==> src/rtl/bit_packer.sv <==
// Packs a 1-bit Mealy output stream into W-bit words behind a 2-entry valid/ready buffer.
// Optional per-word parity output enabled by defining BIT_PACKER_PARITY_EN.
module bit_packer #(
  parameter int W = 8
) (
  input  logic                     clk,
  input  logic                     rst,
  input  logic                     bit_in,
  input  logic                     bit_valid,
  input  logic                     cont_in,
  output logic [W-1:0]             word_out,
  output logic [$clog2(W+1)-1:0]   word_nbits,
  output logic                     word_last,
  output logic                     word_valid,
  input  logic                     word_ready,
`ifdef BIT_PACKER_PARITY_EN
  output logic                     word_par,
`endif
  output logic                     overflow
);

  localparam int CW = $clog2(W+1);

  typedef enum logic [1:0] {S_RUN, S_FLUSH, S_DONE} state_t;

  state_t          state_q, state_d;
  logic [W-1:0]    sr_q, sr_d;
  logic [CW-1:0]   cnt_q, cnt_d;
  logic            ovf_q, ovf_d;
  logic            head_q, head_d;
  logic [1:0]      count_q, count_d;
  logic [W-1:0]    word_mem_q [2];
  logic [W-1:0]    word_mem_d [2];
  logic [CW-1:0]   nbits_mem_q [2];
  logic [CW-1:0]   nbits_mem_d [2];
  logic            last_mem_q [2];
  logic            last_mem_d [2];
`ifdef BIT_PACKER_PARITY_EN
  logic            par_mem_q [2];
  logic            par_mem_d [2];
`endif

  logic            pop, full, push, tail;
  logic [W-1:0]    push_word;
  logic [CW-1:0]   push_nbits;
  logic            push_last;

  always_comb begin
    state_d     = state_q;
    sr_d        = sr_q;
    cnt_d       = cnt_q;
    ovf_d       = ovf_q;
    word_mem_d  = word_mem_q;
    nbits_mem_d = nbits_mem_q;
    last_mem_d  = last_mem_q;
`ifdef BIT_PACKER_PARITY_EN
    par_mem_d   = par_mem_q;
`endif
    push        = 1'b0;
    push_word   = '0;
    push_nbits  = '0;
    push_last   = 1'b0;
    pop         = (count_q != 2'd0) && word_ready;
    full        = (count_q == 2'd2);

    case (state_q)
      S_RUN: begin
        // A falling continue flag wins over any bit presented in the same cycle.
        if (!cont_in) begin
          state_d = S_FLUSH;
        end else if (bit_valid) begin
          sr_d  = {sr_q[W-2:0], bit_in};
          cnt_d = cnt_q + CW'(1);
          if (cnt_q == CW'(W-1)) begin
            sr_d  = '0;
            cnt_d = '0;
            if (full && !pop) begin
              ovf_d = 1'b1;
            end else begin
              push       = 1'b1;
              push_word  = {sr_q[W-2:0], bit_in};
              push_nbits = CW'(W);
            end
          end
        end
      end
      S_FLUSH: begin
        // The final word must never be lost, so wait for room instead of dropping.
        if (!full || pop) begin
          push       = 1'b1;
          push_word  = sr_q << (W - int'(cnt_q));
          push_nbits = cnt_q;
          push_last  = 1'b1;
          state_d    = S_DONE;
        end
      end
      default: ;
    endcase

    // With two slots the tail is the head when empty or full, the other slot otherwise.
    tail = head_q ^ count_q[0];
    if (push) begin
      word_mem_d[tail]  = push_word;
      nbits_mem_d[tail] = push_nbits;
      last_mem_d[tail]  = push_last;
`ifdef BIT_PACKER_PARITY_EN
      par_mem_d[tail]   = ^push_word;
`endif
    end
    head_d  = head_q ^ pop;
    count_d = count_q + {1'b0, push} - {1'b0, pop};
  end

  always_ff @(posedge clk or negedge rst) begin
    if (!rst) begin
      state_q     <= S_RUN;
      sr_q        <= '0;
      cnt_q       <= '0;
      ovf_q       <= 1'b0;
      head_q      <= 1'b0;
      count_q     <= 2'd0;
      word_mem_q  <= '{default: '0};
      nbits_mem_q <= '{default: '0};
      last_mem_q  <= '{default: 1'b0};
`ifdef BIT_PACKER_PARITY_EN
      par_mem_q   <= '{default: 1'b0};
`endif
    end else begin
      state_q     <= state_d;
      sr_q        <= sr_d;
      cnt_q       <= cnt_d;
      ovf_q       <= ovf_d;
      head_q      <= head_d;
      count_q     <= count_d;
      word_mem_q  <= word_mem_d;
      nbits_mem_q <= nbits_mem_d;
      last_mem_q  <= last_mem_d;
`ifdef BIT_PACKER_PARITY_EN
      par_mem_q   <= par_mem_d;
`endif
    end
  end

  assign word_valid = (count_q != 2'd0);
  assign word_out   = word_valid ? word_mem_q[head_q]  : '0;
  assign word_nbits = word_valid ? nbits_mem_q[head_q] : '0;
  assign word_last  = word_valid ? last_mem_q[head_q]  : 1'b0;
`ifdef BIT_PACKER_PARITY_EN
  assign word_par   = word_valid ? par_mem_q[head_q]   : 1'b0;
`endif
  assign overflow   = ovf_q;

endmodule
==> config.mk <==
export PLATFORM = ihp-sg13g2
export DESIGN_NAME = bit_packer
export DESIGN_NICKNAME = d
export VERILOG_FILES = /design/src/rtl/bit_packer.sv
export SDC_FILE = /design/constraint.sdc
export NUM_CORES = 1
export LEC_CHECK = 0
export CAP_MARGIN = 5
export CORE_MARGIN = 22
export CORE_UTILIZATION = 33
export DETAILED_ROUTE_END_ITERATION = 6
export DONT_BUFFER_PORTS = 1
export PLACE_DENSITY = 0.51
export SYNTH_ARGS = -nofsm -noshare
export SYNTH_HDL_FRONTEND = slang
export SYNTH_SLANG_ARGS = --single-unit
==> constraint.sdc <==
create_clock -name clk -period 1.2 [get_ports clk]
set_clock_uncertainty 0.1 [all_clocks]
set_input_delay 0.06 -clock clk [delete_from_list [all_inputs] [get_ports clk]]
set_output_delay 0.06 -clock clk [all_outputs]
set_load 0.02 [all_outputs]
==> impl_summary.md, run 1 <==
Place
Routability-driven placement finished with a final weighted congestion of 0.501. The detailed placement HPWL is 6.40 mm. During placement, the flow inserted port buffers numbering 0.

The total placed instance area is 4750 um^2.

Worst setup path
Traced cell by cell, the critical path runs through and2_2, and4_2, and2_2, buf_1, a21oi_1, a22oi_1. The worst-path cell with the longest stage delay is sg13g2_and4_2. The largest fanout on the critical path is 7. The highest cell delay on the worst timing path is 0.23 ns.

The element type at the critical path start is a flip-flop. For the worst setup path, the data arrival time is 1.19 ns. The category of the critical setup timing path is flip-flop to flip-flop. STA classifies the critical path endpoint as a flip-flop. The most frequent cell on the critical path is sg13g2_and2_2. At the worst endpoint, the required time is 1.20 ns. The logic depth of the worst register-to-register path is 6.

Power
In this run the power density over the cells is 669 nW/um^2. VDD sags by at most 0.00795 V. The analysis attributes to cell leakage a power of 516 nW. Power comes to 3.58 mW.

Timing
The final-report max-slew violation count was 0. The final critical delay including setup and external delays is 1.18 ns. The tightest hold path in the finished design has a slack of 0.0497 ns. The number of max-fanout violations in the final report is 1.

The ratio of final minimum period to clock period is 98.5%. Static timing analysis puts the maximum clock frequency at 0.846 GHz. The sum of negative setup slack is 0 ns. The transition time at the pin with the least slew margin is 0.222 ns. The normalized max-slew margin is 91.2%. Setup repair after global routing could not meet its margin everywhere. The count of final hold-check violations is 0. The total setup violations reported at the end of the flow is 0.

Synthesis
Summed over its instances, the top area cell type makes up 47.7% of the synthesized netlist area. Synthesis handed over a netlist of 283 instances. By area, the combinational part of the netlist is dominated by simple AND/OR/NAND/NOR gates.

By instance count, the leading cell after synthesis is sg13g2_nand2_1. In the synthesized netlist, the cells that appear most often are sg13g2_nand2_1 (46), sg13g2_dfrbpq_1 (44), sg13g2_a21oi_1 (34). The mean post-synth cell area is 16.0 um^2. Summing the areas of all compound-gate instances in the mapped netlist gives 17.7% of the synthesized area. After synthesis, the cell types taking the most area are sg13g2_dfrbpq_1 (48%), sg13g2_nand2_1 (7.4%), sg13g2_a21oi_1 (6.8%). The predominant post-synthesis flop cell is sg13g2_dfrbpq_1.

The warning count from the yosys run is 1. The fraction of synthesized area in multiplexers is 4.98%. The post-synthesis register bit count is 44. The synthesized netlist contains 29 unique library cells. The xor/xnor cell area share of the yosys netlist is 2.25%. The share of the Yosys chip area taken by registers is 47.7%.

The area fraction in and, or, nand and nor cells after synthesis is 19.5%. The netlist area before placement is 4520 um^2. The net count of the mapped netlist is 289. Of all cell types, the one taking the most synthesized area is sg13g2_dfrbpq_1.

Min path
The worst hold path depth is 4. The min-delay analysis places its worst path in the category primary input to flip-flop.

Route
The wire length after detailed routing is 8.91 mm. The total vias in the final route is 2123. Once detail routing completed, the nets flagged for antenna violations numbered 0. The detail-routed net length per standard cell is 26.0 um. For this run, design rule violations remaining after detail routing come to 0. The iteration-0 DRC count of the detailed router is 102.

The first detailed-routing pass took 4 iterations. After detailed routing, the number of vias per cell comes to 6.19.

Cells and area
After routing the design area is 5350 um^2. The antenna diode instance count is 0. From synthesis to final layout, the design area changed by 18.4%. The final design utilization is 40.4%. The fraction of final layout cells sized beyond drive strength 1 is 20.1%. The number of nets in the layout is 347.

Floorplanning
From bottom edge to top edge, the die measures 161 um. The placeable core region is 13200 um^2. The cell row count is 30.

The number of well taps is 0. The die covers 25900 um^2. During I/O placement, the number of pins put on the boundary was 21. The initial utilization of the core area, before any placement, comes to 34.1%. In this run the horizontal extent of the chip is 161 um.

Global route
The via count of the first global-routing pass is 2166. Entering global routing, the biggest net connects 45 pins. The global-route wire length before repair is 13.8 mm.

Global routing used 4.70% of the available tracks across all layers. The initial antenna violation count is 0. After global routing the overflow that remains totals 0.

Clock network
Clock-pin slew was measured on the worst setup and hold paths at 0.05 ns. In this run the number of H-tree levels came out at 3. The later-pin clock latency in the skew report is 0.23 ns. The root buffer cell chosen for the clock tree is sg13g2_buf_4. The maximum clock path buffer count is 2. Clock tree synthesis found a total of 44 sinks. TritonCTS built the clock tree.

The number of CTS-inserted buffers is 9.

Flow run
The number of maximum-capacitance violations is 0.

Status
The run finished, with violations left. The final reports fail on fanout limit.
## kinds of logic (layout without fill, tap and decap cells)
group / count (synthesis) / count (layout)
AOI/OAI and AO/OA: 81 / 81
xor gates and xnor gates: 7 / 7
buffers and inverters: 38 / 98
DFF: 44 / 44
muxes: 8 / 8
and+or+nand+nor: 105 / 105
## sequential cells by signal (all words and copies together), names as in the netlist
signal,flops
nbits_mem_q,8
sr_q,8
head_q,1
last_mem_q,2
count_q,2
state_q,2
word_mem_q,16
overflow,1
cnt_q,4
## power breakdown
part | switching (mW) | internal (mW)
Sequential | 0.0664 | 2.13
Clock | 0.336 | 0.286
Combinational | 0.380 | 0.377
Total | 0.783 | 2.79
## metal layers
metal	wire length, um	vias up	track usage, %	part of all wire (%)
Metal2	4660	972	11.4	52
Metal4	184	0	0	2.1
Metal1	-	1117	-	-
Metal3	4060	34	7.80	46
Metal5	0	-	0	0
## layout by cell type (no fill, tap or decap), types with 4 or more instances in the layout
cell type,instances
sg13g2_inv_1,20
sg13g2_a22oi_1,19
sg13g2_o21ai_1,20
sg13g2_a21oi_2,16
sg13g2_dlygate4sd3_1,4
sg13g2_dfrbpq_2,4
sg13g2_nand3_1,5
sg13g2_buf_1,37
sg13g2_a21o_1,6
sg13g2_nand2b_1,17
sg13g2_buf_8,9
sg13g2_buf_4,14
sg13g2_dfrbpq_1,40
sg13g2_a21oi_1,18
sg13g2_mux2_1,4
sg13g2_and2_1,10
sg13g2_mux4_1,4
sg13g2_xnor2_1,5
sg13g2_buf_2,12
sg13g2_nor2_1,6
sg13g2_nand2_1,44
## metrics by stage
step / instances / worst slack, ns
6_report: 343 / 0.0177
5_1_grt: 343 / -0.0467
4_1_cts: 333 / -0.00921
3_5_place_dp: 317 / -0.0697
3_3_place_gp: 317 / -0.0596
2_1_floorplan: 283 / -0.00103
## area by class of cell
| type | instances | area, um^2 |
|---|---|---|
| multi-input combinational | 201 | 2120 |
| clock inverter | 4 | 21.8 |
| inverter | 16 | 87.1 |
| timing repair buffer | 69 | 818 |
| clock buffer | 9 | 131 |
| fill | 848 | 7880 |
| sequential | 44 | 2160 |
## repair_timing
item / in CTS / in global routing
endpoints found under the hold margin: 51 / 44
gates cloned: 0 / 0
resized for setup: 26 / 31
pin swaps: 2 / 21
setup buffers: 0 / 9
setup endpoints to repair: 39 / 42
hold buffers: 3 / 2
## critical path, delay by kind of cell, from the launching register on
kind	cells	cell delay (ns)
AO/OA/AOI/OAI	2	0.15
buffers and inverters	1	0.11
flip-flops	1	0.19
AND/OR/NAND/NOR	3	0.50
## worst paths after layout
| check | start | endpoint | slack (ns) |
|---|---|---|---|
| max in group asynchronous | rst | word_mem_q[11] | 0.57 |
| max reg2reg | cnt_q[1] | word_mem_q[6] | 0.02 |
| min | word_ready | state_q[0] | 0.05 |
| max | cnt_q[1] | word_mem_q[6] | 0.02 |
| min in group asynchronous | rst | state_q[1] | 0.39 |
| min reg2reg | word_mem_q[3] | word_mem_q[3] | 0.18 |
(Power assumes the default switching activity.)
==> inputs of run 2 (changes only) <==
--- a/config.mk
+++ b/config.mk
@@ -10,7 +10,7 @@
 export CORE_UTILIZATION = 33
 export DETAILED_ROUTE_END_ITERATION = 6
 export DONT_BUFFER_PORTS = 1
-export PLACE_DENSITY = 0.51
+export PLACE_DENSITY = 0.56
 export SYNTH_ARGS = -nofsm -noshare
 export SYNTH_HDL_FRONTEND = slang
 export SYNTH_SLANG_ARGS = --single-unit
==> run 2 against run 1 <==
Against the previous run: the run ends with fanout limit, setup timing unresolved; die area unchanged; hold slack got worse by 0.015 ns; critical path depth decreased by 1; clock power decreased by 2%; critical path type unchanged; largest power group unchanged.
==> impl_summary.md, run 2 (same netlist as run 1, synthesis figures left out) <==
Clock network
The clock sink count is 44 (unchanged). The later-pin clock latency in the skew report came to 0.23 ns (about the same). The number of CTS-inserted buffers is 9 (unchanged). The clock transition at the register clock pins on the worst setup and hold paths after CTS came to 0.04 ns (about the same). The library cell used as clock root buffer is sg13g2_buf_4.

The number of levels the H-tree was split into is 3 (unchanged). The maximum clock path buffer count is 2 (unchanged). The clock tree from TritonCTS is built.

Flow run
The number of maximum-capacitance violations is 0 (unchanged).

Worst setup path
The required time of the critical path is 1.22 ns (+0.02 ns). The largest fanout on the critical path came to 8 (+1). The category of the critical setup timing path is flip-flop to flip-flop. In this run the critical register-to-register path is captured at word_mem_q[13].

The worst reg2reg path startpoint is count_q[0]. The critical path arrival is 1.23 ns (+0.04 ns). The register-to-register setup slack came to -0.01 ns (-0.03 ns). The element type at the critical path start is a flip-flop. The logic depth of the worst register-to-register path was 5 (-1). The endpoint type of the worst setup path is a flip-flop.

Floorplanning
The area of the die came to 25900 um^2 (unchanged). The placeable core region is 13200 um^2 (unchanged). The number of well taps was 0 (unchanged). The effective utilization at floorplan is 34.1% (unchanged). The die height came to 161 um (unchanged).

The die boundary width is 161 um (unchanged). The I/O pin count is 21 (unchanged). The cell row count is 30 (unchanged).

Status
The flow ran to the end, but the final reports show violations. The checks that failed: fanout limit, setup timing.

Route
The total vias in the final route came to 2164 (+1.9%). The wire length after detailed routing came to 8.78 mm (-1.4%). The iteration-0 DRC count of the detailed router is 151 (+48%). The detailed-routing wirelength on Metal2 is 4.48 mm (-3.9%).

The number of detailed-route iterations in the first pass is 4 (unchanged). The number of design rule violations left after detail routing is 0 (unchanged). The detail-routed net length per standard cell is 24.6 um (-5.3%). The sum of Metal3 wire segment lengths after detailed routing is 4.18 mm (+3.0%). The Metal4 wirelength from detailed routing is 119 um (-35%).

The per-cell via count in the routed design is 6.06 (-2.1%). The number of antenna-violating nets in the routed design is 0 (unchanged).

Cells and area
The library cells used most frequently in the layout, excluding fill and tap cells, are sg13g2_buf_1 (49), sg13g2_nand2_1 (43), sg13g2_dfrbpq_1 (40). The antenna diode instance count is 0 (unchanged). The area taken by multi-input logic gates is 2100 um^2 (-1.0%).

The number of nets in the layout was 361 (+4.0%). The number of flip-flops in the largest register is 16 (unchanged). The fill cell instance count of the final layout is 845 (-0.35%). More flip-flops sit in one register than any other, and that register is word_mem_q.

The fraction of final layout cells sized beyond drive strength 1 is 19.0% (-1.1 points). The largest registers in the layout are word_mem_q x16, nbits_mem_q x8, sr_q x8. The area taken by flip-flops and latches came to 2160 um^2 (unchanged). The design area was 5420 um^2 (+1.4%). Leaving out fill and tap cells, the most frequent cell in the layout is sg13g2_buf_1. The synthesis-to-layout area growth is 20.0%.

Global route
The initial antenna violation count is 0 (unchanged). The via count of the first global-routing pass came to 2192 (+1.2%). The global-route wire length before repair is 13.8 mm (about the same). The maximum number of pins on one net before global-route repair is 45 (unchanged).

The overall track demand over capacity in global routing is 4.71% (+0.0076 points). The global-route congestion overflow total is 0 (unchanged).

Power
The leakage power figure is 512 nW (-0.94%). The power per standard cell area is 659 nW/um^2 (-1.4%). The peak supply drop is 0.0108 V (+36%).

Place
The global placer's final weighted congestion was 0.498 (-0.52%). The detailed placement HPWL is 6.26 mm (-2.2%). The total placed instance area came to 4810 um^2 (+1.2%). The post-placement worst setup slack is -0.0564 ns (+0.0133 ns). The quantity of I/O buffers inserted on ports came to 0 (unchanged).

Timing
Setup repair after global routing could not meet its margin everywhere. The highest clock rate is 0.823 GHz (-2.7%). The ratio of final minimum period to clock period is 101% (+2.7 points).

The final critical delay including setup and external delays is 1.21 ns (+0.0324 ns). The count of final hold-check violations is 0 (unchanged). The total setup violations reported at the end of the flow was 4 (+4). The final-report max-slew violation count is 0 (unchanged).

The normalized max-slew margin is 90.8% (-0.38 points). The number of max-fanout violations in the final report is 1 (unchanged). The transition time at the pin with the least slew margin is 0.231 ns (+0.00958 ns). The final-layout worst hold slack is 0.0347 ns (-0.0150 ns). The worst setup slack after layout is -0.0147 ns (-0.0324 ns).

Min path
The worst hold path depth is 4 (unchanged). The path with the worst hold slack has its endpoint at sr_q[0]. The tightest min-delay check is of the primary input to flip-flop type. The critical hold path startpoint is cont_in.
## run 2: repair_timing
item / 4_1_cts / 5_1_grt
setup buffers: 0 / 18
cloned: 0 / 0
hold buffers: 3 / 2
hold endpoints to repair: 51 / 44
pin swaps: 1 / 18
resized for setup: 20 / 28
endpoints found under the setup margin: 33 / 40
## run 2: how the worst max path moves through the flow
stage / cells past startpoint / end / startpoint
final: 5 / word_mem_q[13] / count_q[0]
after global routing: 7 / word_mem_q[10] / count_q[0]
after CTS: 5 / word_mem_q[13] / count_q[0]
after detailed placement: 7 / nbits_mem_q[4] / count_q[0]
after global placement: 7 / nbits_mem_q[4] / count_q[0]
after floorplan: 8 / word_mem_q[10] / cnt_q[0]
## run 2: final cells by class
class | instances | share of cell area, %
Clock inverter | 4 | 0.402
Inverter | 16 | 1.61
Sequential cell | 44 | 39.9
Clock buffer | 9 | 2.41
Multi-Input combinational cell | 201 | 38.8
Timing Repair Buffer | 83 | 16.9
## run 2: through the flow
| stage | TNS [ns] | util (%) | instances | total power [mW] |
|---|---|---|---|---|
| 5_1_grt | -1.64 | 41.0 | 357 | 3.73 |
| 6_report | -0.0351 | 41.0 | 357 | 3.58 |
| 3_5_place_dp | -0.170 | 36.4 | 322 | 2.86 |
| 2_1_floorplan | -0.00103 | - | 283 | 2.68 |
| 3_3_place_gp | -0.125 | 36.4 | 322 | 2.85 |
| 4_1_cts | 0 | 38.5 | 337 | 3.51 |
## run 2: power breakdown
part           total, mW  switching [mW]  internal [mW]
combinational      0.765           0.365          0.400
clock              0.612           0.326          0.285
sequential          2.20          0.0684           2.13
total               3.58           0.760           2.81
## run 2: worst max-delay path, cell delays in order, from the launching register on
cell             delay (ns)
sg13g2_dfrbpq_2        0.22
sg13g2_buf_2           0.09
sg13g2_xnor2_1         0.14
sg13g2_a22oi_1         0.20
sg13g2_buf_4           0.18
sg13g2_mux2_1          0.16
## run 2: per-layer routing
layer / part of all wire, % / GRT usage, %
Metal2: 51 / 10.7
Metal3: 48 / 8.36
Metal4: 1.4 / 0
Metal5: 0 / 0
==> inputs of run 3 (changes only) <==
--- a/config.mk
+++ b/config.mk
@@ -10,7 +10,7 @@
 export CORE_UTILIZATION = 33
 export DETAILED_ROUTE_END_ITERATION = 6
 export DONT_BUFFER_PORTS = 1
-export PLACE_DENSITY = 0.56
+export PLACE_DENSITY = 0.58
 export SYNTH_ARGS = -nofsm -noshare
 export SYNTH_HDL_FRONTEND = slang
 export SYNTH_SLANG_ARGS = --single-unit
==> run 3 against run 2 <==
Against the previous run: the run ends with fanout limit unresolved; cell area is 2.7% lower; flip-flop and latch count stayed put; clock power is 4.2% higher; global-route usage hardly changed; register-to-register slack better by 0.03 ns; final cell count is 3.1% lower; hold slack better by 0.0061 ns; first-iteration DRC count is 22% lower; clock-buffer cell count stayed put; critical path depth is 1 higher; die area stayed put; critical endpoint is now word_mem_q[6]; largest power group unchanged.
==> impl_summary.md, run 3 (same netlist as run 1, synthesis figures left out) <==
Floorplanning
The I/O pin count is 21 (unchanged). The die height came to 161 um (unchanged). The area of the die came to 25900 um^2 (unchanged). The placeable core region is 13200 um^2 (unchanged). The number of well taps is 0 (unchanged).

The cell row count came to 30 (unchanged). The effective utilization at floorplan is 34.1% (unchanged). The die boundary width is 161 um (unchanged).

Worst setup path
The cell type group with the largest total delay on the critical path is simple AND/OR/NAND/NOR gates. The end of the worst register-to-register path is word_mem_q[6]. The source of the critical timing path is cnt_q[2]. The category of the critical setup timing path is flip-flop to flip-flop. The worst setup path is launched from a flip-flop. The largest fanout on the critical path is 7 (-1).

The logic depth of the worst register-to-register path is 6 (+1). Walking the worst path, the cells encountered are nor2b_2, and4_2, and2_2, buf_2, a21oi_1, a22oi_1. The worst-path cell with the longest stage delay is sg13g2_and4_2.

The endpoint type of the worst setup path is a flip-flop. The critical path arrival is 1.19 ns (-0.04 ns). The register-to-register setup slack is 0.02 ns (+0.03 ns). The highest cell delay on the worst timing path came to 0.24 ns (+0.02 ns). The destination of the critical timing path is word_mem_q[6]. The buffers plus inverters on the worst setup path is 1 (-1).

The worst reg2reg path startpoint is cnt_q[2]. The required time of the critical path came to 1.21 ns (about the same). The count of cell instances traversed by the critical path is 6 (+1).

Timing
The final critical delay including setup and external delays is 1.18 ns (-0.0315 ns). Setup repair after global routing could not meet its margin everywhere. The worst setup slack after layout is 0.0168 ns (+0.0315 ns). The final-report max-slew violation count came to 0 (unchanged).

The normalized max-slew margin is 92.2% (+1.4 points). The count of final hold-check violations is 0 (unchanged). The ratio of final minimum period to clock period is 98.6% (-2.6 points). The total setup violations reported at the end of the flow was 0 (-4). The sum of negative setup slack is 0 ns (+0.0351 ns). The highest clock rate is 0.845 GHz (+2.7%). The final-layout worst hold slack is 0.0408 ns (+0.00611 ns).

The transition time at the pin with the least slew margin came to 0.197 ns (-0.0344 ns). The number of max-fanout violations in the final report is 1 (unchanged).

Power
The leakage power figure is 517 nW (+1.0%). The power per standard cell area is 681 nW/um^2 (+3.3%). The peak supply drop is 0.00854 V (-21%). The total power of the final layout came to 3.60 mW (+0.57%).

Place
The post-placement cell count came to 321 (-0.31%). The detailed placement HPWL came to 6.19 mm (-1.2%). The post-placement worst setup slack is -0.106 ns (-0.0498 ns). The quantity of I/O buffers inserted on ports came to 0 (unchanged). The global placer's final weighted congestion is 0.492 (-1.3%).

The total placed instance area is 4780 um^2 (-0.75%).

Cells and area
The leading cell type in the layout, fill and taps excluded is sg13g2_nand2_1. The register with the most flip-flops is word_mem_q. The number of nets in the layout is 350 (-3.0%). The top cell types in the final layout, fill and taps aside, are sg13g2_nand2_1 (44), sg13g2_dfrbpq_1 (40), sg13g2_buf_1 (35).

The final design utilization is 39.9% (-1.1 points). The largest registers in the layout are word_mem_q x16, nbits_mem_q x8, sr_q x8. The synthesis-to-layout area growth is 16.8%. The number of flip-flops in the largest register is 16 (unchanged). The antenna diode instance count was 0 (unchanged).

The fraction of final layout cells sized beyond drive strength 1 came to 18.8% (-0.26 points). The design area is 5280 um^2 (-2.7%). The filler-free cell count of the finished design is 346 (-3.1%).

Global route
The global-route wire length before repair is 13.6 mm (-1.2%). The overall track demand over capacity in global routing is 4.68% (-0.027 points). The via count of the first global-routing pass is 2142 (-2.3%). The maximum number of pins on one net before global-route repair is 45 (unchanged).

The global-route congestion overflow total is 0 (unchanged). The initial antenna violation count is 0 (unchanged).

Route
The number of design rule violations left after detail routing is 0 (unchanged). The total vias in the final route came to 2148 (-0.74%). The number of detailed-route iterations in the first pass was 4 (unchanged).

The iteration-0 DRC count of the detailed router was 118 (-22%). The per-cell via count in the routed design is 6.21 (+2.4%). The wire length after detailed routing came to 8.65 mm (-1.5%).

The detail-routed net length per standard cell is 25.0 um (+1.6%). The number of antenna-violating nets in the routed design was 0 (unchanged).

Clock network
The later-pin clock latency in the skew report is 0.24 ns (about the same). The number of levels the H-tree was split into was 3 (unchanged). The clock sink count was 44 (unchanged). The tree is rooted in a sg13g2_buf_4. The maximum clock path buffer count was 2 (unchanged). The clock tree from TritonCTS is built. The number of CTS-inserted buffers was 9 (unchanged). The clock transition at the register clock pins on the worst setup and hold paths after CTS is 0.05 ns (about the same).

Min path
The tightest min-delay check is of the primary input to flip-flop type.

Status
The run finished, with violations left. The final reports fail on fanout limit.

Flow run
The number of maximum-capacitance violations is 0 (unchanged).
==> run 3: cell types whose count changed in the layout (fill, tap and decap cells not counted), sizes merged <==
| cell | delta |
|---|---|
| buf | -11 |
==> run 3: layout make-up <==
cell class              instances  area [um^2]
fillers                       863         7950
flip-flops and latches         44         2160
clock inverters                 4         21.8
repair buffers                 72          793
clock buffers                   9          131
inverters                      16         87.1
multi-input cells             201         2080
==> run 3: timing repair <==
item                                   4_1_cts  5_1_grt
setup endpoints to repair                   31       33
setup buffers                                1        6
endpoints found under the hold margin       51       44
hold buffers                                 3        2
resized for setup                           25       19
pin swaps                                    3       16
==> run 3: worst reg2reg max path, delay by kind of cell, from the launching register on <==
kind,cells,stage delay [ns]
AOI/OAI and AO/OA,2,0.14
buffers and inverters,1,0.11
and+or+nand+nor,3,0.53
DFF,1,0.19
==> run 3: routing by layer <==
layer	GRT usage, %	wire length [um]	vias up
Metal2	11.1	4340	978
Metal5	0	0	-
Metal1	-	-	1127
Metal3	7.95	4110	43
Metal4	0	195	0
==> run 3: power by group <==
part	internal, mW	switching (mW)
Combinational	0.408	0.350
Clock	0.286	0.351
Sequential	2.13	0.0699
==> run 3: how the worst min path moves through the flow <==
stage                     startpoint    endpoint  slack [ns]  cells past startpoint
final                        cont_in    cnt_q[1]        0.04                      4
after global routing         cont_in    cnt_q[1]        0.04                      4
after CTS                        rst     sr_q[5]       -0.16                      0
after floorplan           word_ready  count_q[1]        0.04                      1
after detailed placement  word_ready  count_q[1]        0.06                      1
after global placement    word_ready  count_q[1]        0.05                      1
